The PDK used here is IHP SG13G2 with a modified .lib file: the timing, capacitance and power values were changed, while the .lef, .gds and wire RC files are unchanged. All results below are for the modified .lib, and differ from what the original PDK gives.

--- src/rtl/median_window_feeder.sv ---
`default_nettype none
// +----------------------------------------------------------------------------+
// | median_window_feeder: 7-tap edge-replicated window builder around a        |
// | fixed-latency median filter, with a credit-protected result FIFO.          |
// | Revision: 1.0                                                              |
// +----------------------------------------------------------------------------+
module median_window_feeder #(
    parameter int WIDTH      = 8,
    parameter int FILT_LAT   = 35,
    parameter int FIFO_DEPTH = 64
) (
    input  logic             clk,
    input  logic             rst,
    input  logic             s_valid,
    output logic             s_ready,
    input  logic [WIDTH-1:0] s_data,
    input  logic             s_last,
    output logic [WIDTH-1:0] win0,
    output logic [WIDTH-1:0] win1,
    output logic [WIDTH-1:0] win2,
    output logic [WIDTH-1:0] win3,
    output logic [WIDTH-1:0] win4,
    output logic [WIDTH-1:0] win5,
    output logic [WIDTH-1:0] win6,
    input  logic [WIDTH-1:0] filt_out,
    output logic             m_valid,
    input  logic             m_ready,
    output logic [WIDTH-1:0] m_data,
    output logic             m_last
);

    localparam int PTR_W = (FIFO_DEPTH > 1) ? $clog2(FIFO_DEPTH) : 1;
    localparam int CNT_W = $clog2(FIFO_DEPTH + 1);
    localparam int LN_W  = 16;

    typedef enum logic [1:0] {
        ST_IDLE  = 2'd0,
        ST_PRIME = 2'd1,
        ST_RUN   = 2'd2,
        ST_FLUSH = 2'd3
    } state_t;

    state_t              state_q, state_d;
    logic [WIDTH-1:0]    sr_q [7];
    logic [WIDTH-1:0]    sr_d [7];
    logic [2:0]          sh_q, sh_d;
    logic [LN_W-1:0]     n_in_q, n_in_d, n_out_q, n_out_d;
    logic                alive_q;
    logic [FILT_LAT-1:0] dl_vld_q, dl_vld_d, dl_last_q, dl_last_d;
    logic [CNT_W-1:0]    inflight_q, inflight_d, fifo_cnt_q, fifo_cnt_d;
    logic [PTR_W-1:0]    wr_ptr_q, wr_ptr_d, rd_ptr_q, rd_ptr_d;
    logic [WIDTH:0]      fifo_mem [FIFO_DEPTH];

    logic             credit, accept, capture, pop, flush_go;
    logic             issue, issue_last, shift, load_all;
    logic [WIDTH-1:0] shift_in;

    // Credit counts the popped-this-cycle slot as still occupied, keeping the FIFO unable to overflow.
    assign credit   = ({1'b0, inflight_q} + {1'b0, fifo_cnt_q}) < (CNT_W + 1)'(FIFO_DEPTH);
    assign accept   = s_valid & s_ready;
    assign capture  = dl_vld_q[FILT_LAT-1];
    assign pop      = m_valid & m_ready;
    assign flush_go = (state_q == ST_FLUSH) && ((sh_q < 3'd3) || credit);

    always_comb begin
        s_ready = 1'b0;
        case (state_q)
            ST_IDLE:  s_ready = alive_q;
            ST_PRIME: s_ready = (sh_q < 3'd3) || credit;
            ST_RUN:   s_ready = credit;
            default:  s_ready = 1'b0;
        endcase
    end

    always_comb begin
        state_d    = state_q;
        sh_d       = sh_q;
        n_in_d     = n_in_q;
        n_out_d    = n_out_q;
        issue      = 1'b0;
        issue_last = 1'b0;
        shift      = 1'b0;
        load_all   = 1'b0;
        shift_in   = s_data;
        case (state_q)
            ST_IDLE: begin
                if (accept) begin
                    load_all = 1'b1;
                    sh_d     = 3'd1;
                    n_in_d   = LN_W'(1);
                    n_out_d  = '0;
                    state_d  = s_last ? ST_FLUSH : ST_PRIME;
                end
            end
            ST_PRIME: begin
                if (accept) begin
                    shift  = 1'b1;
                    sh_d   = sh_q + 3'd1;
                    n_in_d = n_in_q + LN_W'(1);
                    if (sh_q == 3'd3) begin
                        issue   = 1'b1;
                        state_d = ST_RUN;
                    end
                    if (s_last) begin
                        state_d = ST_FLUSH;
                    end
                end
            end
            ST_RUN: begin
                if (accept) begin
                    shift  = 1'b1;
                    issue  = 1'b1;
                    n_in_d = n_in_q + LN_W'(1);
                    if (s_last) begin
                        state_d = ST_FLUSH;
                    end
                end
            end
            default: begin
                if (flush_go) begin
                    shift    = 1'b1;
                    shift_in = sr_q[6];
                    if (sh_q < 3'd4) begin
                        sh_d = sh_q + 3'd1;
                    end
                    if (sh_q >= 3'd3) begin
                        issue      = 1'b1;
                        issue_last = ((n_out_q + LN_W'(1)) == n_in_q);
                        if (issue_last) begin
                            state_d = ST_IDLE;
                        end
                    end
                end
            end
        endcase
        if (issue) begin
            n_out_d = n_out_q + LN_W'(1);
        end
    end

    always_comb begin
        for (int i = 0; i < 6; i++) begin
            sr_d[i] = load_all ? s_data : (shift ? sr_q[i+1] : sr_q[i]);
        end
        sr_d[6] = load_all ? s_data : (shift ? shift_in : sr_q[6]);
    end

    always_comb begin
        dl_vld_d   = {dl_vld_q[FILT_LAT-2:0], issue};
        dl_last_d  = {dl_last_q[FILT_LAT-2:0], issue_last};
        inflight_d = inflight_q + CNT_W'(issue) - CNT_W'(capture);
        fifo_cnt_d = fifo_cnt_q + CNT_W'(capture) - CNT_W'(pop);
        wr_ptr_d   = wr_ptr_q;
        rd_ptr_d   = rd_ptr_q;
        if (capture) begin
            wr_ptr_d = (wr_ptr_q == PTR_W'(FIFO_DEPTH - 1)) ? '0 : wr_ptr_q + PTR_W'(1);
        end
        if (pop) begin
            rd_ptr_d = (rd_ptr_q == PTR_W'(FIFO_DEPTH - 1)) ? '0 : rd_ptr_q + PTR_W'(1);
        end
    end

    always_ff @(posedge clk or negedge rst) begin
        if (!rst) begin
            state_q    <= ST_IDLE;
            sh_q       <= '0;
            n_in_q     <= '0;
            n_out_q    <= '0;
            alive_q    <= 1'b0;
            dl_vld_q   <= '0;
            dl_last_q  <= '0;
            inflight_q <= '0;
            fifo_cnt_q <= '0;
            wr_ptr_q   <= '0;
            rd_ptr_q   <= '0;
            for (int i = 0; i < 7; i++) begin
                sr_q[i] <= '0;
            end
        end else begin
            state_q    <= state_d;
            sh_q       <= sh_d;
            n_in_q     <= n_in_d;
            n_out_q    <= n_out_d;
            alive_q    <= 1'b1;
            dl_vld_q   <= dl_vld_d;
            dl_last_q  <= dl_last_d;
            inflight_q <= inflight_d;
            fifo_cnt_q <= fifo_cnt_d;
            wr_ptr_q   <= wr_ptr_d;
            rd_ptr_q   <= rd_ptr_d;
            for (int i = 0; i < 7; i++) begin
                sr_q[i] <= sr_d[i];
            end
        end
    end

    // Storage needs no reset: entries are only visible while the occupancy count says so.
    always_ff @(posedge clk) begin
        if (capture) begin
            fifo_mem[wr_ptr_q] <= {filt_out, dl_last_q[FILT_LAT-1]};
        end
    end

    assign m_valid = (fifo_cnt_q != '0);
    assign m_data  = m_valid ? fifo_mem[rd_ptr_q][WIDTH:1] : '0;
    assign m_last  = m_valid & fifo_mem[rd_ptr_q][0];

    assign win0 = sr_q[0];
    assign win1 = sr_q[1];
    assign win2 = sr_q[2];
    assign win3 = sr_q[3];
    assign win4 = sr_q[4];
    assign win5 = sr_q[5];
    assign win6 = sr_q[6];

endmodule
`default_nettype wire

--- config.mk ---
export PLATFORM = ihp-sg13g2
export DESIGN_NAME = median_window_feeder
export DESIGN_NICKNAME = d
export VERILOG_FILES = /design/src/rtl/median_window_feeder.sv
export SDC_FILE = /design/constraint.sdc
export NUM_CORES = 1
export LEC_CHECK = 0
export ABC_AREA = 1
export BUFFER_PORTS_ARGS = -buffer_cell sg13g2_buf_2
export CORE_ASPECT_RATIO = 1.5
export CORE_MARGIN = 24
export CORE_UTILIZATION = 45
export DETAILED_ROUTE_END_ITERATION = 10
export LIB_FILES = /design/modified/sg13g2_stdcell_typ_1p20V_25C.lib
export PLACE_DENSITY = 0.71
export SLEW_MARGIN = 30
export SYNTH_ARGS = -nofsm -noshare
export SYNTH_HDL_FRONTEND = slang
export SYNTH_SLANG_ARGS = --single-unit
--- constraint.sdc ---
create_clock -name clk -period 3.3 [get_ports clk]
set_clock_uncertainty 0.1 [all_clocks]
set_input_delay 0 -clock clk [delete_from_list [all_inputs] [get_ports clk]]
set_output_delay 0 -clock clk [all_outputs]
set_load 0.005 [all_outputs]
--- ihp-sg13g2_excerpts/config.mk ---
# Some lines of ihp-sg13g2/config.mk
# A value set with ?= is a default, which the design's own settings replace.
export DONT_USE_CELLS += \
sg13g2_lgcp_1 \
sg13g2_sighold \
sg13g2_slgcp_1 \
sg13g2_dfrbp_2
export IO_PLACER_V ?= Metal2
export IO_PLACER_H ?= Metal3
export MIN_ROUTING_LAYER    ?= Metal2
export MAX_ROUTING_LAYER    ?= Metal5
--- ihp-sg13g2_excerpts/tech.lef ---
# Some lines of ihp-sg13g2/lef/sg13g2_tech.lef
LAYER Metal1
  TYPE ROUTING ;
  DIRECTION HORIZONTAL ;
  PITCH 0.42 ;
  WIDTH 0.16 ;
END Metal1
LAYER Metal2
  TYPE ROUTING ;
  DIRECTION VERTICAL ;
  PITCH 0.48 ;
  WIDTH 0.20 ;
END Metal2
LAYER Metal3
  TYPE ROUTING ;
  DIRECTION HORIZONTAL ;
  PITCH 0.42 ;
  WIDTH 0.20 ;
END Metal3
LAYER Metal4
  TYPE ROUTING ;
  DIRECTION VERTICAL ;
  PITCH 0.48 ;
  WIDTH 0.20 ;
END Metal4
LAYER Metal5
  TYPE ROUTING ;
  DIRECTION HORIZONTAL ;
  PITCH 0.42 ;
  WIDTH 0.20 ;
END Metal5
# Some lines of ihp-sg13g2/lef/sg13g2_stdcell.lef
SITE CoreSite
  CLASS CORE ;
  SIZE 0.48 BY 3.78 ;
END CoreSite
--- ihp-sg13g2_excerpts/setRC.tcl ---
# Some lines of ihp-sg13g2/setRC.tcl
# Resistance in kohm and capacitance in pF, per um of wire. Final timing uses extracted values instead.
set_layer_rc -layer Metal2 -resistance 2.53519E-03 -capacitance 1.69121E-04
set_layer_rc -layer Metal3 -resistance 1.54329E-03 -capacitance 1.82832E-04
set_layer_rc -layer Metal4 -resistance 6.31424E-04 -capacitance 1.66454E-04
set_layer_rc -layer Metal5 -resistance 6.84051E-04 -capacitance 8.57431E-05
set_wire_rc -signal -resistance 2.07259E-03 -capacitance 1.73072E-04
set_wire_rc -clock -resistance 2.48603E-03 -capacitance 1.44812E-04
--- ihp-sg13g2_excerpts/modified/cells.lib ---
/* modified .lib: these are not the original PDK's values */
/* An excerpt, not the whole library; the values are the modified ones that the flow read. It holds,
   for a selection of cell families, the type with the most instances after synthesis of run 1. Some
   cells of the worst setup path after layout of run 1 are included. Some of that path's arcs have
   their delay table, with only the index points near the path's slews and loads. Further tables are
   examples, with their first few index points only. Everything else is left out. */
/* /design/modified/sg13g2_stdcell_typ_1p20V_25C.lib (modified) */
library (sg13g2_stdcell_typ_1p20V_25C) {
  delay_model : table_lookup;
  capacitive_load_unit (1,pf);
  leakage_power_unit : "1pW";
  time_unit : "1ns";
  voltage_unit : "1V";
  input_threshold_pct_fall : 50;
  input_threshold_pct_rise : 50;
  nom_voltage : 1.2;
  output_threshold_pct_fall : 50;
  output_threshold_pct_rise : 50;
  slew_lower_threshold_pct_fall : 20;
  slew_lower_threshold_pct_rise : 20;
  slew_upper_threshold_pct_fall : 80;
  slew_upper_threshold_pct_rise : 80;
  power_lut_template (POWER_7x7ds1) {
    variable_1 : input_transition_time;
    variable_2 : total_output_net_capacitance;
  }
  lu_table_template (TIMING_DELAY_7x7ds1) {
    variable_1 : input_net_transition;
    variable_2 : total_output_net_capacitance;
  }
  power_lut_template (passive_POWER_7x1ds1) {
    variable_1 : input_transition_time;
  }
  cell (sg13g2_a21oi_1) {
    area : 9.072;
    cell_leakage_power : 200.335;
    pin (Y) {
      direction : "output";
      function : "!((A1*A2)+B1)";
      max_capacitance : 0.3;
      timing () {
        related_pin : "A1";
        timing_sense : negative_unate;
        timing_type : combinational;
        cell_rise (TIMING_DELAY_7x7ds1) {
          index_1 ("0.0186, 0.0966");
          index_2 ("0.0234, 0.039, 0.0648");
          values ( \
            "0.110796, 0.166616, 0.25894", \
            "0.13092, 0.187004, 0.279479" \
          );
        }
      }
    }
    pin (A1) {
      direction : "input";
      capacitance : 0.00421949;
    }
    pin (A2) {
      direction : "input";
      capacitance : 0.00426929;
    }
    pin (B1) {
      direction : "input";
      capacitance : 0.00402961;
    }
  }
  cell (sg13g2_and3_1) {
    area : 12.7008;
    cell_leakage_power : 250.792;
    pin (X) {
      direction : "output";
      function : "(A*B*C)";
      max_capacitance : 0.3;
      timing () {
        related_pin : "A";
        timing_sense : positive_unate;
        timing_type : combinational;
        cell_rise (TIMING_DELAY_7x7ds1) {
          index_1 ("0.0186, 0.0966");
          index_2 ("0.001, 0.0234, 0.039");
          values ( \
            "0.0827084, 0.152267, 0.192713", \
            "0.111964, 0.181993, 0.222703" \
          );
        }
      }
    }
    pin (A) {
      direction : "input";
      capacitance : 0.00304286;
    }
    pin (B) {
      direction : "input";
      capacitance : 0.00301729;
    }
    pin (C) {
      direction : "input";
      capacitance : 0.00302698;
    }
  }
  cell (sg13g2_buf_1) {
    area : 7.2576;
    cell_leakage_power : 240.491;
    pin (X) {
      direction : "output";
      function : "A";
      max_capacitance : 0.3;
      timing () {
        related_pin : "A";
        timing_sense : positive_unate;
        timing_type : combinational;
        cell_rise (TIMING_DELAY_7x7ds1) {
          index_1 ("0.0186, 0.0966, 0.174, 0.3294");
          index_2 ("0.001, 0.0234, 0.039, 0.0648");
          values ( \
            "0.055665, 0.129153, 0.177958, 0.258517", \
            "0.0929312, 0.167135, 0.21602, 0.296453", \
            "0.116243, 0.191272, 0.240064, 0.320632", \
            "0.148857, 0.227028, 0.275728, 0.355933" \
          );
        }
      }
    }
    pin (A) {
      direction : "input";
      capacitance : 0.00291977;
    }
  }
  cell (sg13g2_buf_2) {
    area : 9.072;
    pin (X) {
      direction : "output";
      function : "A";
      max_capacitance : 0.6;
      timing () {
        related_pin : "A";
        timing_sense : positive_unate;
        timing_type : combinational;
        cell_rise (TIMING_DELAY_7x7ds1) {
          index_1 ("0.0966, 0.174, 0.3294");
          index_2 ("0.001, 0.0468, 0.078, 0.1296");
          values ( \
            "0.104729, 0.18449, 0.233453, 0.313982", \
            "0.131861, 0.21328, 0.262319, 0.342947", \
            "0.171127, 0.257283, 0.305523, 0.385682" \
          );
        }
      }
    }
    pin (A) {
      direction : "input";
      capacitance : 0.00337885;
    }
  }
  cell (sg13g2_dfrbpq_1) {
    area : 48.9888;
    cell_leakage_power : 1015.93;
    pin (Q) {
      direction : "output";
      function : "IQ";
      max_capacitance : 0.3;
      timing () {
        related_pin : "CLK";
        timing_sense : non_unate;
        timing_type : rising_edge;
        cell_rise (TIMING_DELAY_7x7ds1) {
          index_1 ("0.0186, 0.0966");
          index_2 ("0.001, 0.0234");
          values ( \
            "0.140681, 0.1994", \
            "0.174495, 0.233732" \
          );
        }
      }
    }
    pin (CLK) {
      direction : "input";
      capacitance : 0.00409913;
      internal_power () {
        rise_power (passive_POWER_7x1ds1) {
          index_1 ("0.0186, 0.0966, 0.174");
          values ( \
            "0.00972118, 0.00938124, 0.00940447" \
          );
        }
      }
    }
    pin (D) {
      direction : "input";
      capacitance : 0.00210104;
    }
    pin (RESET_B) {
      direction : "input";
      capacitance : 0.00752826;
    }
    ff (IQ,IQN) {
      clear : "RESET_B'";
      clocked_on : "CLK";
      next_state : "D";
    }
  }
  cell (sg13g2_inv_1) {
    area : 5.4432;
    cell_leakage_power : 103.955;
    pin (Y) {
      direction : "output";
      function : "!(A)";
      max_capacitance : 0.3;
      timing () {
        related_pin : "A";
        timing_sense : negative_unate;
        timing_type : combinational;
        cell_rise (TIMING_DELAY_7x7ds1) {
          index_1 ("0.0186, 0.0966");
          index_2 ("0.039, 0.0648");
          values ( \
            "0.144795, 0.225452", \
            "0.194746, 0.275665" \
          );
        }
      }
    }
    pin (A) {
      direction : "input";
      capacitance : 0.00392841;
    }
  }
  cell (sg13g2_mux2_1) {
    area : 18.144;
    cell_leakage_power : 529.629;
    pin (X) {
      direction : "output";
      function : "(!S*A0)+(S*A1)";
      max_capacitance : 0.3;
      timing () {
        related_pin : "A0";
        timing_sense : positive_unate;
        timing_type : combinational;
        cell_rise (TIMING_DELAY_7x7ds1) {
          index_1 ("0.0186, 0.0966, 0.174");
          index_2 ("0.001, 0.0234, 0.039");
          values ( \
            "0.0482127, 0.0913093, 0.118398", \
            "0.0698852, 0.113185, 0.140333", \
            "0.0846331, 0.128478, 0.155713" \
          );
        }
      }
    }
    pin (A0) {
      direction : "input";
      capacitance : 0.00300299;
    }
    pin (A1) {
      direction : "input";
      capacitance : 0.00311538;
    }
    pin (S) {
      direction : "input";
      capacitance : 0.00545433;
    }
  }
  cell (sg13g2_nand2_1) {
    area : 7.2576;
    cell_leakage_power : 147.055;
    pin (Y) {
      direction : "output";
      function : "!(A*B)";
      max_capacitance : 0.3;
      internal_power () {
        related_pin : "B";
        rise_power (POWER_7x7ds1) {
          index_1 ("0.0186, 0.0966, 0.174");
          index_2 ("0.001, 0.0234");
          values ( \
            "0.00172634, 0.00185691", \
            "0.00159133, 0.00173643", \
            "0.00169429, 0.00168186" \
          );
        }
      }
    }
    pin (A) {
      direction : "input";
      capacitance : 0.00331882;
    }
    pin (B) {
      direction : "input";
      capacitance : 0.00342484;
    }
  }
  cell (sg13g2_nand3_1) {
    area : 9.072;
    pin (Y) {
      direction : "output";
      function : "!(A*B*C)";
      max_capacitance : 0.3;
      timing () {
        related_pin : "B";
        timing_sense : negative_unate;
        timing_type : combinational;
        cell_rise (TIMING_DELAY_7x7ds1) {
          index_1 ("0.0186, 0.0966, 0.174");
          index_2 ("0.0234, 0.039, 0.0648");
          values ( \
            "0.0754072, 0.110502, 0.168921", \
            "0.110503, 0.146545, 0.20466", \
            "0.138838, 0.178658, 0.238747" \
          );
        }
      }
    }
    pin (A) {
      direction : "input";
      capacitance : 0.00331174;
    }
    pin (B) {
      direction : "input";
      capacitance : 0.00346091;
    }
    pin (C) {
      direction : "input";
      capacitance : 0.00342605;
    }
  }
  cell (sg13g2_nor2_1) {
    area : 7.2576;
    cell_leakage_power : 105.313;
    pin (Y) {
      direction : "output";
      function : "!(A+B)";
      max_capacitance : 0.3;
      timing () {
        related_pin : "A";
        timing_sense : negative_unate;
        timing_type : combinational;
        cell_rise (TIMING_DELAY_7x7ds1) {
          index_1 ("0.0186, 0.0966, 0.174");
          index_2 ("0.001, 0.0234, 0.039");
          values ( \
            "0.0453037, 0.18675, 0.283712", \
            "0.0708594, 0.220363, 0.317651", \
            "0.0847454, 0.249692, 0.34822" \
          );
        }
      }
    }
    pin (A) {
      direction : "input";
      capacitance : 0.00322312;
    }
    pin (B) {
      direction : "input";
      capacitance : 0.0030942;
    }
  }
  cell (sg13g2_o21ai_1) {
    area : 9.072;
    cell_leakage_power : 293.805;
    pin (Y) {
      direction : "output";
      function : "!((A1+A2)*B1)";
      max_capacitance : 0.3;
      timing () {
        related_pin : "A1";
        timing_sense : negative_unate;
        timing_type : combinational;
        cell_rise (TIMING_DELAY_7x7ds1) {
          index_1 ("0.0186, 0.0966, 0.174");
          index_2 ("0.001, 0.0234, 0.039");
          values ( \
            "0.0554784, 0.18561, 0.274717", \
            "0.0791391, 0.212507, 0.301848", \
            "0.0945237, 0.235525, 0.325193" \
          );
        }
      }
      internal_power () {
        related_pin : "B1";
        rise_power (POWER_7x7ds1) {
          index_1 ("0.0186, 0.0966, 0.174");
          index_2 ("0.001, 0.0234");
          values ( \
            "0.00110473, 0.00143974", \
            "0.00100468, 0.00128577", \
            "0.00110141, 0.00119141" \
          );
        }
      }
    }
    pin (A1) {
      direction : "input";
      capacitance : 0.00333783;
    }
    pin (A2) {
      direction : "input";
      capacitance : 0.00330719;
    }
    pin (B1) {
      direction : "input";
      capacitance : 0.00317753;
    }
  }
  cell (sg13g2_or2_1) {
    area : 9.072;
    cell_leakage_power : 210.258;
    pin (X) {
      direction : "output";
      function : "(A+B)";
      max_capacitance : 0.3;
      timing () {
        related_pin : "A";
        timing_sense : positive_unate;
        timing_type : combinational;
        cell_rise (TIMING_DELAY_7x7ds1) {
          index_1 ("0.0186, 0.0966, 0.174");
          index_2 ("0.001, 0.0234");
          values ( \
            "0.06764, 0.146809", \
            "0.112236, 0.192034", \
            "0.140996, 0.221837" \
          );
        }
      }
    }
    pin (A) {
      direction : "input";
      capacitance : 0.00303656;
    }
    pin (B) {
      direction : "input";
      capacitance : 0.00282546;
    }
  }
  cell (sg13g2_tiehi) {
    area : 7.2576;
    cell_leakage_power : 131.229;
    pin (L_HI) {
      direction : "output";
      function : "1";
    }
  }
  cell (sg13g2_xnor2_1) {
    area : 14.5152;
    cell_leakage_power : 284.36;
    pin (Y) {
      direction : "output";
      function : "!(A^B)";
      max_capacitance : 0.3;
      timing () {
        related_pin : "A";
        timing_sense : non_unate;
        timing_type : combinational;
        cell_rise (TIMING_DELAY_7x7ds1) {
          index_1 ("0.0186, 0.0966, 0.174");
          index_2 ("0.001, 0.0234");
          values ( \
            "0.0337256, 0.115577", \
            "0.0508014, 0.135521", \
            "0.0614093, 0.152748" \
          );
        }
      }
    }
    pin (A) {
      direction : "input";
      capacitance : 0.00725211;
    }
    pin (B) {
      direction : "input";
      capacitance : 0.00656392;
    }
  }
}
The following results are with the modified .lib, not the original.
Word level (Yosys, flattened, before mapping):

Memories as Yosys holds them, arrays and structs flattened.
Cells that the tools add are included.

* add/sub/neg operators: 10
* order comparisons: 4
* eq/ne operators: 14
* mux-type cells: 56
* bitwise logic cells: 4
* reductions and logical operators: 20

Operator list (count)
* $mux W8: 17
* $mux W16: 5
* $add A16 B1 Y16 const B: 2
* $pmux W16 S2: 1
* $mux W2: 10
* $eq A16 B16 Y1: 1
* $add A7 B1 Y7: 2
* $sub A7 B1 Y7: 2
* $add A6 B1 Y6 const B: 2
* $eq A6 B6 Y1 const B: 2
* $mux W1: 12
* $mux W3: 4
* $mux W6: 2
* $reduce_bool A4 Y1: 3
* $pmux W3 S3: 1
* $add A7 B7 Y8: 1
* $lt A8 B7 Y1 const B: 1
* $ne A2 B2 Y1 const B: 4
* $reduce_and A8 Y1: 1
* $reduce_bool A2 Y1: 4
* $reduce_bool A7 Y1: 1
* $pmux W1 S3: 2
* $pmux W2 S3: 1
* $reduce_bool A3 Y1: 2
* 21 further kinds: 25

* register bits: 190
* RAM bits: 576
* input port bits: 21
* output and inout bits: 67
* word-level logic and storage cells: 127
* memories kept: 1

Memory list
* fifo_mem: depth 64, width 9, rd ports 1, clocked after Yosys merged registers in 0, write ports 1, RTL line 52 `logic [WIDTH:0] fifo_mem [FIFO_DEPTH];`

Longest topological paths before layout:

Gate-level depths: netlist of run 1.

* depth after elaboration: 9
* gate-level depth with buffers: 22
* gate-level depth less buffers: 21

Least setup slack after synthesis of run 1:

Ideal clock, no wire load.

* path kind: flip-flop to flip-flop
* start: register n_out_q[0]
* end: register state_q[1]
* library setup time: 0.105 ns
* arrival: 1.638 ns
* required time: 3.095 ns
* path slack: 1.456 ns
* stages on the path, launching flop included: 18
* path buffers: 1
* period minus slack after synthesis: 1.844 ns
* cells stage by stage: dfrbpq_1 > buf_16 > nand3_1 > nor2_2 > nand3_1 > nor2_2 > nand4_1 > nor2_2 > nand3_1 > nor2_2 > nand2_1 > xor2_1 > xor2_1 > nand3_1 > nand2_1 > nand2_2 > nand2_1 > nand2_2

* cells in the longest elaborated chain, start to end: 4

Ends and longest elaborated chain
* from (decl): RTL line 47 `logic [LN_W-1:0] n_in_q, n_in_d, n_out_q, n_out_d;`
* from (signal assigned): RTL line 183 `n_out_q <= n_out_d;`
* $add A16 B1 Y16: RTL line 128 `issue_last = ((n_out_q + LN_W'(1)) == n_in_q);`
* $eq A16 B16 Y1: RTL line 128
* $reduce_bool A4 Y1 (no source line)
* $reduce_and A8 Y1 (no source line)
* to (signal assigned): RTL line 180 `state_q <= state_d;`
* to (decl): RTL line 43 `state_t state_q, state_d;`

Every way passes these cells.
A chain may end at the register's enable or synchronous reset.

Final worst setup path of run 1:

* start: register rd_ptr_q[0]
* end: output m_last

* cells in the longest elaborated chain, start to end: 2

Ends and longest elaborated chain
* from (decl): RTL line 51 `logic [PTR_W-1:0] wr_ptr_q, wr_ptr_d, rd_ptr_q, rd_ptr_d;`
* from (signal assigned): RTL line 190 `rd_ptr_q <= rd_ptr_d;`
* $mem_v2 Z64 W9
* $and A1 B1 Y1: RTL line 206 `assign m_last = m_valid & fifo_mem[rd_ptr_q][0];`
* to (decl): RTL line 29 `output logic m_last`

Every way passes these cells.

The excerpt's cells in the synthesized netlist of run 1:

Instances and area
* nand2_1: count 858, total area 6227.0 um2
* dfrbpq_1: count 766, total area 37525.4 um2
* o21ai_1: count 636, total area 5769.8 um2
* nand3_1: count 361, total area 3275.0 um2
* buf_1: count 325, total area 2358.7 um2
* a21oi_1: count 159, total area 1442.4 um2
* inv_1: count 130, total area 707.6 um2
* xnor2_1: count 48, total area 696.7 um2
* nor2_1: count 42, total area 304.8 um2
* mux2_1: count 12, total area 217.7 um2
* buf_2: count 12, total area 108.9 um2
* and3_1: count 2, total area 25.4 um2
* or2_1: count 1, total area 9.1 um2
* tiehi: count 1, total area 7.3 um2
* types not in the excerpt (19): count 454, total area 4641.5 um2
* all cells: count 3807, total area 63317.4 um2

Slew, load and delay along the final worst setup path of run 1:

Loads are pin plus wire capacitance. Wire resistance can move a delay away from a plain table lookup.

* path kind: flip-flop to output port
* clock arrival at the launching flip-flop: 0.4270 ns

Arc by arc
* dfrbpq_1: arc CLK->Q, transitions rise->rise, input wire delay 0.0000 ns, slew at the input 0.0323 ns, fanout 4, load capacitance 0.0170 pF, cell delay 0.1884 ns
* buf_1: arc A->X, transitions rise->rise, input wire delay 0.0001 ns, slew at the input 0.0691 ns, fanout 7, load capacitance 0.0508 pF, cell delay 0.2379 ns
* nand2_1: arc A->Y, transitions rise->fall, input wire delay 0.0010 ns, slew at the input 0.2369 ns, fanout 1, load capacitance 0.0055 pF, cell delay 0.0836 ns
* inv_1: arc A->Y, transitions fall->rise, input wire delay 0.0001 ns, slew at the input 0.0621 ns, fanout 7, load capacitance 0.0618 pF, cell delay 0.2434 ns
* buf_2: arc A->X, transitions rise->rise, input wire delay 0.0002 ns, slew at the input 0.2862 ns, fanout 8, load capacitance 0.0595 pF, cell delay 0.2635 ns
* buf_1: arc A->X, transitions rise->rise, input wire delay 0.0028 ns, slew at the input 0.1446 ns, fanout 7, load capacitance 0.0384 pF, cell delay 0.2287 ns
* buf_1: arc A->X, transitions rise->rise, input wire delay 0.0005 ns, slew at the input 0.1814 ns, fanout 3, load capacitance 0.0211 pF, cell delay 0.1852 ns
* a21oi_1: arc A1->Y, transitions rise->fall, input wire delay 0.0001 ns, slew at the input 0.1063 ns, fanout 1, load capacitance 0.0050 pF, cell delay 0.0562 ns
* nand3_1: arc B->Y, transitions fall->rise, input wire delay 0.0000 ns, slew at the input 0.0442 ns, fanout 1, load capacitance 0.0242 pF, cell delay 0.0884 ns
* nand3_1: arc A->Y, transitions rise->fall, input wire delay 0.0010 ns, slew at the input 0.0954 ns, fanout 1, load capacitance 0.0083 pF, cell delay 0.0950 ns
* nand3_1: arc C->Y, transitions fall->rise, input wire delay 0.0001 ns, slew at the input 0.0887 ns, fanout 1, load capacitance 0.0374 pF, cell delay 0.1410 ns
* nand3_1: arc A->Y, transitions rise->fall, input wire delay 0.0018 ns, slew at the input 0.1453 ns, fanout 1, load capacitance 0.0049 pF, cell delay 0.0872 ns
* a21oi_1: arc A1->Y, transitions fall->rise, input wire delay 0.0000 ns, slew at the input 0.0727 ns, fanout 1, load capacitance 0.0244 pF, cell delay 0.1278 ns
* buf_2: arc A->X, transitions rise->rise, input wire delay 0.0009 ns, slew at the input 0.1473 ns, fanout 1, load capacitance 0.0083 pF, cell delay 0.1353 ns

* arrival: 2.5973 ns
* required time: 3.2000 ns
* path slack: 0.6027 ns

The following results are with the modified .lib, not the original.
==> results of run 1 <==
==> layout by cell type (no fill, tap or decap), types with 35 or more instances in the layout <==
cell type	Yosys	layout
a21oi_1	159	159
nand2b_1	239	239
dfrbpq_1	766	766
xnor2_1	48	48
tiehi	1	577
dlygate4sd3_1	0	35
nor2_1	42	42
nand3_1	361	361
buf_2	12	110
a22oi_1	89	89
buf_1	325	425
nand2_1	858	858
inv_1	130	130
buf_16	1	113
o21ai_1	636	636
==> layout make-up <==
cell class,instances,area (um2),share of cell area [%]
clock buffers,113,5130,6.86
repair buffers,576,4750,6.36
tie cells,577,4190,5.60
flip-flops and latches,766,37500,50.2
clock inverters,1,7.26,0.00971
inverters,131,715,0.956
multi-input cells,2564,22400,30.0
==> sequential cells by signal, indices dropped and copies added, names as in the netlist <==
signal	flops
dl_vld_q	35
win5	8
wr_ptr_q	6
fifo_mem	576
rd_ptr_q	6
win4	8
alive_q	1
n_in_q	16
win2	8
win1	8
state_q	2
win6	8
n_out_q	16
sh_q	3
fifo_cnt_q	7
win0	8
inflight_q	7
dl_last_q	35
win3	8
==> critical path, stage by stage (launching register included) <==
cell,delay [ps]
dfrbpq_1,190
buf_1,240
nand2_1,80
inv_1,240
buf_2,260
buf_1,230
buf_1,190
a21oi_1,60
nand3_1,90
nand3_1,100
nand3_1,140
nand3_1,90
a21oi_1,130
buf_2,140
==> per-stage QoR <==
step	utilization, %	total power, mW	cell area, um2	instances
after floorplan	-	16.0	67500	4383
after global placement	49.7	18.6	69000	4579
after detailed placement	49.7	18.7	69000	4579
after CTS	53.8	26.7	74700	4728
after global routing	53.8	27.9	74700	4728
final	53.8	26.7	74700	4728
==> where the power goes <==
group	internal [mW]	switching [mW]
clock	4.58	3.41
sequential	11.5	0.513
combinational	1.93	4.82
==> final timing paths <==
kind / to / slack [ps] / start
min in group asynchronous: dl_vld_q[1] / 360 / rst
max: m_last / 600 / rd_ptr_q[0]
max in group asynchronous: dl_vld_q[29] / 1890 / rst
max reg2reg: fifo_cnt_q[6] / 950 / fifo_cnt_q[2]
min: dl_last_q[27] / 70 / dl_last_q[26]
min reg2reg: dl_last_q[27] / 70 / dl_last_q[26]
==> cells by family after synthesis <==
kind of cell | synth area share (%)
XOR/XNOR | 1.38
multiplexers | 0.344
AO/OA/AOI/OAI | 13.6
buffers and inverters | 5.30
other | 0.0115
AND/OR/NAND/NOR | 20.1
flip-flops | 59.3
==> cells in the mapped netlist, types with 4 or more instances <==
cell type,instances,share of area (%)
nor3_1,25,0.36
nand2_1,858,9.8
mux2_1,12,0.34
dfrbpq_1,766,59
nand2_2,5,0.086
nor2b_1,30,0.43
buf_4,4,0.092
a21oi_1,159,2.3
buf_1,325,3.7
o21ai_1,636,9.1
nor2_2,4,0.069
buf_2,12,0.17
nor2_1,42,0.48
nand2b_1,239,3.4
xnor2_1,48,1.1
nand3_1,361,5.2
a21o_1,4,0.080
a221oi_1,25,0.57
xor2_1,12,0.28
a22oi_1,89,1.5
inv_1,130,1.1
==> per-layer routing <==
layer	vias up	global-route usage, %	share of wire [%]
Metal5	-	0	0.059
Metal4	10	0.928	7.7
Metal3	1126	13.3	38
Metal2	13600	26.2	54
Metal1	14600	-	-
==> metrics, run 1 <==
HPWL Detailed=approximately 100000 um; CP Max Fanout=8; # Taps=0; Metal4 WL=around 11000 um; Via Count=roughly 29000; setup violators final=0; first-pass GRT wire length=205000 um; Inserted Diodes=0; TritonCTS buffer count=about 110; I/O pins=between 80 and 90; Die Wd=354 um; starting density of the core=45.6%; post-cts resize count=0; Worst R2R Path Depth=16; RSZ-0062 raised after global routing=no; total grt overflow=0; Core ar.=~0.14 mm2; post-synthesis sequential area ratio=59.3%; Setup WS pre-CTS=between 900 and 1000 ps; CTS clk-pin slew, worst paths=30 ps; max-fanout violation count=1; Worst Path Required=3200 ps; Clock Latency Late Sink=roughly 440 ps; Final period util=between 80% and 90%; Pre-Repair DR Iteration Count=5; max-slew violation count=0; post-synthesis cell area=around 0.063 mm2; PortBufs=87; max-cap violation count=0; Critical Path AT=approximately 2600 ps; Worst Slack Setup Final=603 ps; worst slew pin tran=a little under 900 ps; CP Class=flip-flop to output port; DIE AREA=0.180 mm2; Final min period=2700 ps; Lkg Pwr=between 9000 and 10000 nW; Yosys reg bits=766; Metal2 wire length=73800 um; # DRC=0; pin count of the biggest net entering global routing=17; Clock Tree Buf Depth=3; maximum vdd drop=about 0.0085 V; number of global-route vias before repair=~28000; Mapped Cells=around 3800; initial antenna violation count=0; Final Hold Viols=0; Die Ht=between 500 and 600 um; Sum Neg Setup Slack=0 ps; wire length on Metal3=between 50000 and 60000 um; hold path depth=0; gpl congestion=~0.52; Worst Hold Class=flip-flop to flip-flop; hold slack=66.0 ps; Critical Path End Type=output port; Synth-to-Final Area Change=18.0%; post-DR vias/cell=between 6 and 7; Filler Cell Count=between 7000 and 8000; status=finished, violations left; ys flop type=dfrbpq_1; Setup Fix Bufs, Post-CTS=0; FMAX=about 370 MHz; post-detailed-route wirelength per cell=roughly 29 um; TritonCTS clock tree=done; # hold bufs at CTS=35; Mean Syn Cell Area=between 15 and 20 um2; TritonCTS Sinks=between 700 and 800; iteration-0 DRC count of the detailed router=about 2200; Std-Cell Rows=120; layout cell share with drive strength beyond 1=5.12%; Total GRT Usage=under 10%; Final nets=approximately 4800; Yosys cell types=33; max_slew headroom=roughly 66%; Detailed Route WL=~140000 um; Root Buffer=buf_16; CP startpoint kind=flip-flop; DRT antenna net count=0; failing checks=max-fanout violations; H-tree depth=4; pwr dens=358 mW/mm2; Yosys warning count=1
Note: power is estimated with default switching activity, not from simulation.
==> run 2, diff against run 1 <==
==> constraint.sdc (replaced) <==
create_clock -name clk -period 2.7 [get_ports clk]
set_clock_uncertainty 0.1 [all_clocks]
set_input_delay 0 -clock clk [delete_from_list [all_inputs] [get_ports clk]]
set_output_delay 0 -clock clk [all_outputs]
set_load 0.005 [all_outputs]
The following results are with the modified .lib, not the original.
==> metrics, run 2 (synthesized netlist as in run 1, its figures left out) <==
Inserted Diodes=0; Filler Cell Count=7567; pin count of the biggest net entering global routing=17; # Taps=0; Final min period=roughly 2500 ps; CTS clk-pin slew, worst paths=approximately 30 ps; post-DR vias/cell=approximately 6.2; worst r2r src=fifo_cnt_q[1]; Metal2 wire length=approximately 75000 um; initial antenna violation count=0; TritonCTS Sinks=around 770; Clock Latency Late Sink=between 400 and 500 ps; Largest regs=fifo_mem: 576 flops, dl_last_q: 35 flops, dl_vld_q: 35 flops; Synth-to-Final Area Change=18.2%; most frequent cells in the layout=nand2_1, dfrbpq_1, o21ai_1, tiehi, buf_1; Worst R2R Path Depth=16; FMAX=slightly above 400 MHz; I/O pins=just under 90; max-slew violation count=0; Final period util=91.2%; Largest register FFs=576; starting density of the core=between 40% and 50%; DRT antenna net count=0; post-detailed-route wirelength per cell=slightly below 30 um; TritonCTS buffer count=between 100 and 150; CP Max Fanout=8; Worst Path Required=between 2000 and 3000 ps; hold slack=between 70 and 80 ps; TritonCTS clock tree=done; DIE AREA=0.180 mm2; Via Count=29400; number of global-route vias before repair=roughly 28000; max-cap violation count=0; RSZ-0062 raised after global routing=no; worst slew pin tran=roughly 550 ps; non-filler instance count after layout=4746; Lkg Pwr=about 9900 nW; HPWL Detailed=106000 um; maximum vdd drop=roughly 0.016 V; Core ar.=0.139 mm2; failing checks=max-fanout violations; commonest non-fill, non-tap cell in the layout=nand2_1; Detailed Route WL=about 140000 um; Root Buffer=buf_16; CP Class=flip-flop to output port; setup violators final=0; max-fanout violation count=1; Die Ht=507 um; top sig layer=Metal5; Register Area=approximately 0.038 mm2; Setup Fix Bufs, Post-CTS=0; Worst Hold Class=flip-flop to flip-flop; total grt overflow=0; Critical Path AT=2360 ps; iteration-0 DRC count of the detailed router=2147; hold_sp=dl_last_q[29]; Placed Instances=4604; Clock Tree Buf Depth=3; Sum Neg Setup Slack=0 ps; first-pass GRT wire length=around 210000 um; Std-Cell Rows=120; Top reg by flops=fifo_mem; # DRC=0; Final Hold Viols=0; H-tree depth=4; gpl congestion=0.564; status=finished, violations left; Metal4 WL=between 10000 and 15000 um; CP startpoint kind=flip-flop; Worst Hold Path EP=dl_last_q[30]; pwr dens=between 400 and 500 mW/mm2; Critical Path End Type=output port; wire length on Metal3=approximately 52000 um; Die Wd=354 um; r2r setup slk=roughly 520 ps; layout cell share with drive strength beyond 1=under 10%; max_slew headroom=approximately four fifths; hold path depth=0; worst r2r dst=win1[1]; area of the multi-input gates=0.0224 mm2; Total GRT Usage=9.80%; Final nets=between 4000 and 5000; post-layout util=a little over half; PortBufs=87; Pre-Repair DR Iteration Count=5
-- run 2: area by class of cell --
class	count	share of cell area, %
multi-input combinational	2564	30.0
tie	577	5.59
clock buffer	113	6.85
timing repair buffer	594	6.50
clock inverter	1	0.00969
sequential	766	50.1
inverter	131	0.955
-- run 2: worst max-delay path, cell delays in order, from the launching register on --
cell and delay (ps):
dfrbpq_1 290, nand2_1 120, inv_1 240, buf_8 190, buf_2 160, buf_1 200
a21oi_1 60, nand3_1 40, nand3_1 140, nand3_1 70, nand3_1 200, a21oi_1 110
buf_2 110
-- run 2: layer usage --
layer | global-route usage (%) | vias to the layer above
Metal1 | - | 14600
Metal3 | 13.2 | 1104
Metal5 | 0 | -
Metal2 | 26.2 | 13700
Metal4 | 1.17 | 14
-- run 2: stage by stage --
stage	setup WS [ps]	area [um2]	power [mW]
after CTS	121	74900	32.6
after global routing	4.41	74900	33.9
after floorplan	856	67500	19.6
after global placement	502	69300	22.7
final	236	74900	32.6
after detailed placement	488	69300	22.8
-- run 2: repair_timing --
item / in CTS / in global routing
gates resized for setup: 0 / 1
endpoints found under the setup margin: 0 / 1
hold buffers: 28 / 0
endpoints found under the hold margin: 165 / 0
-- run 2: where the power goes --
group	switching, mW	internal [mW]	total, mW
Clock	4.16	5.60	9.76
Sequential	0.640	14.0	14.7
Combinational	5.79	2.33	8.12
Total	10.6	22.0	32.6
-- run 2: worst max-delay path by stage --
| stage | start | to | slack [ps] |
|---|---|---|---|
| after floorplan | n_out_q[0] | state_q[1] | 860 |
| after global placement | fifo_cnt_q[1] | win0[1] | 500 |
| after detailed placement | fifo_cnt_q[1] | win1[1] | 490 |
| after CTS | rd_ptr_q[0] | m_data[2] | 120 |
| after global routing | rd_ptr_q[0] | m_data[6] | 4 |
| final | rd_ptr_q[0] | m_last | 240 |
==> run 3, diff against run 2 <==
--- a/config.mk
+++ b/config.mk
@@ -8,11 +8,12 @@
 export ABC_AREA = 1
 export BUFFER_PORTS_ARGS = -buffer_cell sg13g2_buf_2
 export CORE_ASPECT_RATIO = 1.5
-export CORE_MARGIN = 24
+export CORE_MARGIN = 20
 export CORE_UTILIZATION = 45
 export DETAILED_ROUTE_END_ITERATION = 10
 export LIB_FILES = /design/modified/sg13g2_stdcell_typ_1p20V_25C.lib
 export PLACE_DENSITY = 0.71
+export REMOVE_ABC_BUFFERS = 1
 export SLEW_MARGIN = 30
 export SYNTH_ARGS = -nofsm -noshare
 export SYNTH_HDL_FRONTEND = slang
The following results are with the modified .lib, not the original.
==> metrics, run 3 (synthesized netlist as in run 1, its figures left out) <==
status=finished, violations left; failing checks=max-fanout violations; Largest regs=fifo_mem: 576 flops, dl_last_q: 35 flops, dl_vld_q: 35 flops; pwr dens=approximately 430 mW/mm2; CP Max Fanout=8; Sum Neg Setup Slack=0 ps; max_slew headroom=between 70 and 80%; Worst Hold Class=flip-flop to flip-flop; H-tree depth=4; PortBufs=just under 90; Final Hold Viols=0; Lkg Pwr=9820 nW; Critical Path AT=between 2000 and 2500 ps; max-fanout violation count=1; r2r setup slk=roughly 530 ps; pin count of the biggest net entering global routing=17; HPWL Detailed=between 100000 and 150000 um; Final nets=4792; post-detailed-route wirelength per cell=between 20 and 30 um; number of global-route vias before repair=roughly 28000; Worst Path Required=approximately 2600 ps; hold slack=roughly 73 ps; first-pass GRT wire length=between 200000 and 250000 um; non-filler instance count after layout=around 4800; initial antenna violation count=0; Critical Path End Type=output port; maximum vdd drop=approximately 0.017 V; Clock Tree Buf Depth=3; RSZ-0062 raised after global routing=no; DRT antenna net count=0; Metal2 wire length=approximately 72000 um; most frequent cells in the layout=nand2_1, dfrbpq_1, o21ai_1, tiehi, buf_1; Core ar.=0.139 mm2; commonest non-fill, non-tap cell in the layout=nand2_1; max-cap violation count=0; Detailed Route WL=roughly 130000 um; total grt overflow=0; top sig layer=Metal5; Std-Cell Rows=120; gpl congestion=0.537; post-DR vias/cell=a little over 6; setup violators final=0; Setup Fix Bufs, Post-CTS=0; Final period util=around nine tenths; Die Wd=~350 um; Top reg by flops=fifo_mem; Total GRT Usage=roughly 10%; Pre-Repair DR Iteration Count=5; cell area after layout=~0.075 mm2; worst slew pin tran=~550 ps; CTS clk-pin slew, worst paths=around 30 ps; # Taps=0; wire length on Metal3=53700 um; DIE AREA=about 0.17 mm2; max-slew violation count=0; iteration-0 DRC count of the detailed router=1978; Synth-to-Final Area Change=18.6%; Worst R2R Path Depth=17; Inserted Diodes=0; # DRC=0; Clock Latency Late Sink=~430 ps; Final min period=2470 ps; Placed Instances=roughly 4600; Filler Cell Count=between 7000 and 8000; FMAX=405 MHz; I/O pins=88; starting density of the core=~46%; Die Ht=499 um; layout cell share with drive strength beyond 1=5.53%; CP Class=flip-flop to output port; Via Count=about 30000; TritonCTS Sinks=~770; Placed Area=roughly 0.07 mm2; Root Buffer=buf_16; CP startpoint kind=flip-flop; TritonCTS buffer count=~110; Metal4 WL=about 8800 um; Largest register FFs=576; hold path depth=0; TritonCTS clock tree=done
==> run 3: cell types whose count changed in the layout (fill, tap and decap cells not counted) <==
cell	previous run	this run
buf_2	120	126
buf_8	3	5
inv_2	2	3
buf_4	5	6
dlygate4sd3_1	28	30
inv_1	130	129
buf_1	438	451
==> run 3: layer usage <==
metal / track usage, % / up-vias
Metal5: 0 / -
Metal4: 0.666 / 4
Metal3: 14.2 / 1018
Metal2: 26.1 / 13400
Metal1: - / 14700
==> run 3: worst paths after layout <==
check                         startpoint            end
max                          rd_ptr_q[1]      m_data[3]
min                        dl_last_q[31]  dl_last_q[32]
max reg2reg                fifo_cnt_q[1]        win1[5]
min reg2reg                dl_last_q[31]  dl_last_q[32]
max in group asynchronous            rst    wr_ptr_q[3]
min in group asynchronous            rst        sh_q[1]
==> run 3: power breakdown <==
group,total [mW],internal (mW),switching (mW)
Sequential,14.7,14.0,0.646
Combinational,8.08,2.38,5.70
Clock,9.77,5.60,4.16
==> run 3: critical path, stage by stage, from the launching register on <==
cell      delay, ps
dfrbpq_1        310
inv_2           200
nor2_1          180
buf_8           160
buf_2           200
buf_1           230
nand2_1          70
nand3_1          50
nand3_1         120
nand3_1          90
nand3_1          70
a21oi_1         120
buf_2           140
==> run 3: area by class of cell <==
class                      count  area, um2  share of cell area [%]
tie                          577       4190                    5.58
timing repair buffer         618       5110                    6.81
sequential                   766      37500                    50.0
clock buffer                 113       5130                    6.82
clock inverter                 1       7.26                 0.00966
multi-input combinational   2564      22400                    29.9
inverter                     131        717                   0.954
==> run 3: through the flow <==
step | setup WS [ps] | utilization (%) | total power, mW
after floorplan | -3820 | - | 19.6
after global placement | 567 | 50.1 | 22.7
after detailed placement | 540 | 50.1 | 22.8
after CTS | 101 | 54.2 | 32.6
after global routing | 29.1 | 54.2 | 33.9
final | 229 | 54.2 | 32.5
==> run 3: repair_timing <==
item / in CTS / in global routing
endpoints found under the hold margin: 153 / 0
gates resized for setup: 0 / 1
hold buffers: 30 / 0
endpoints found under the setup margin: 0 / 9
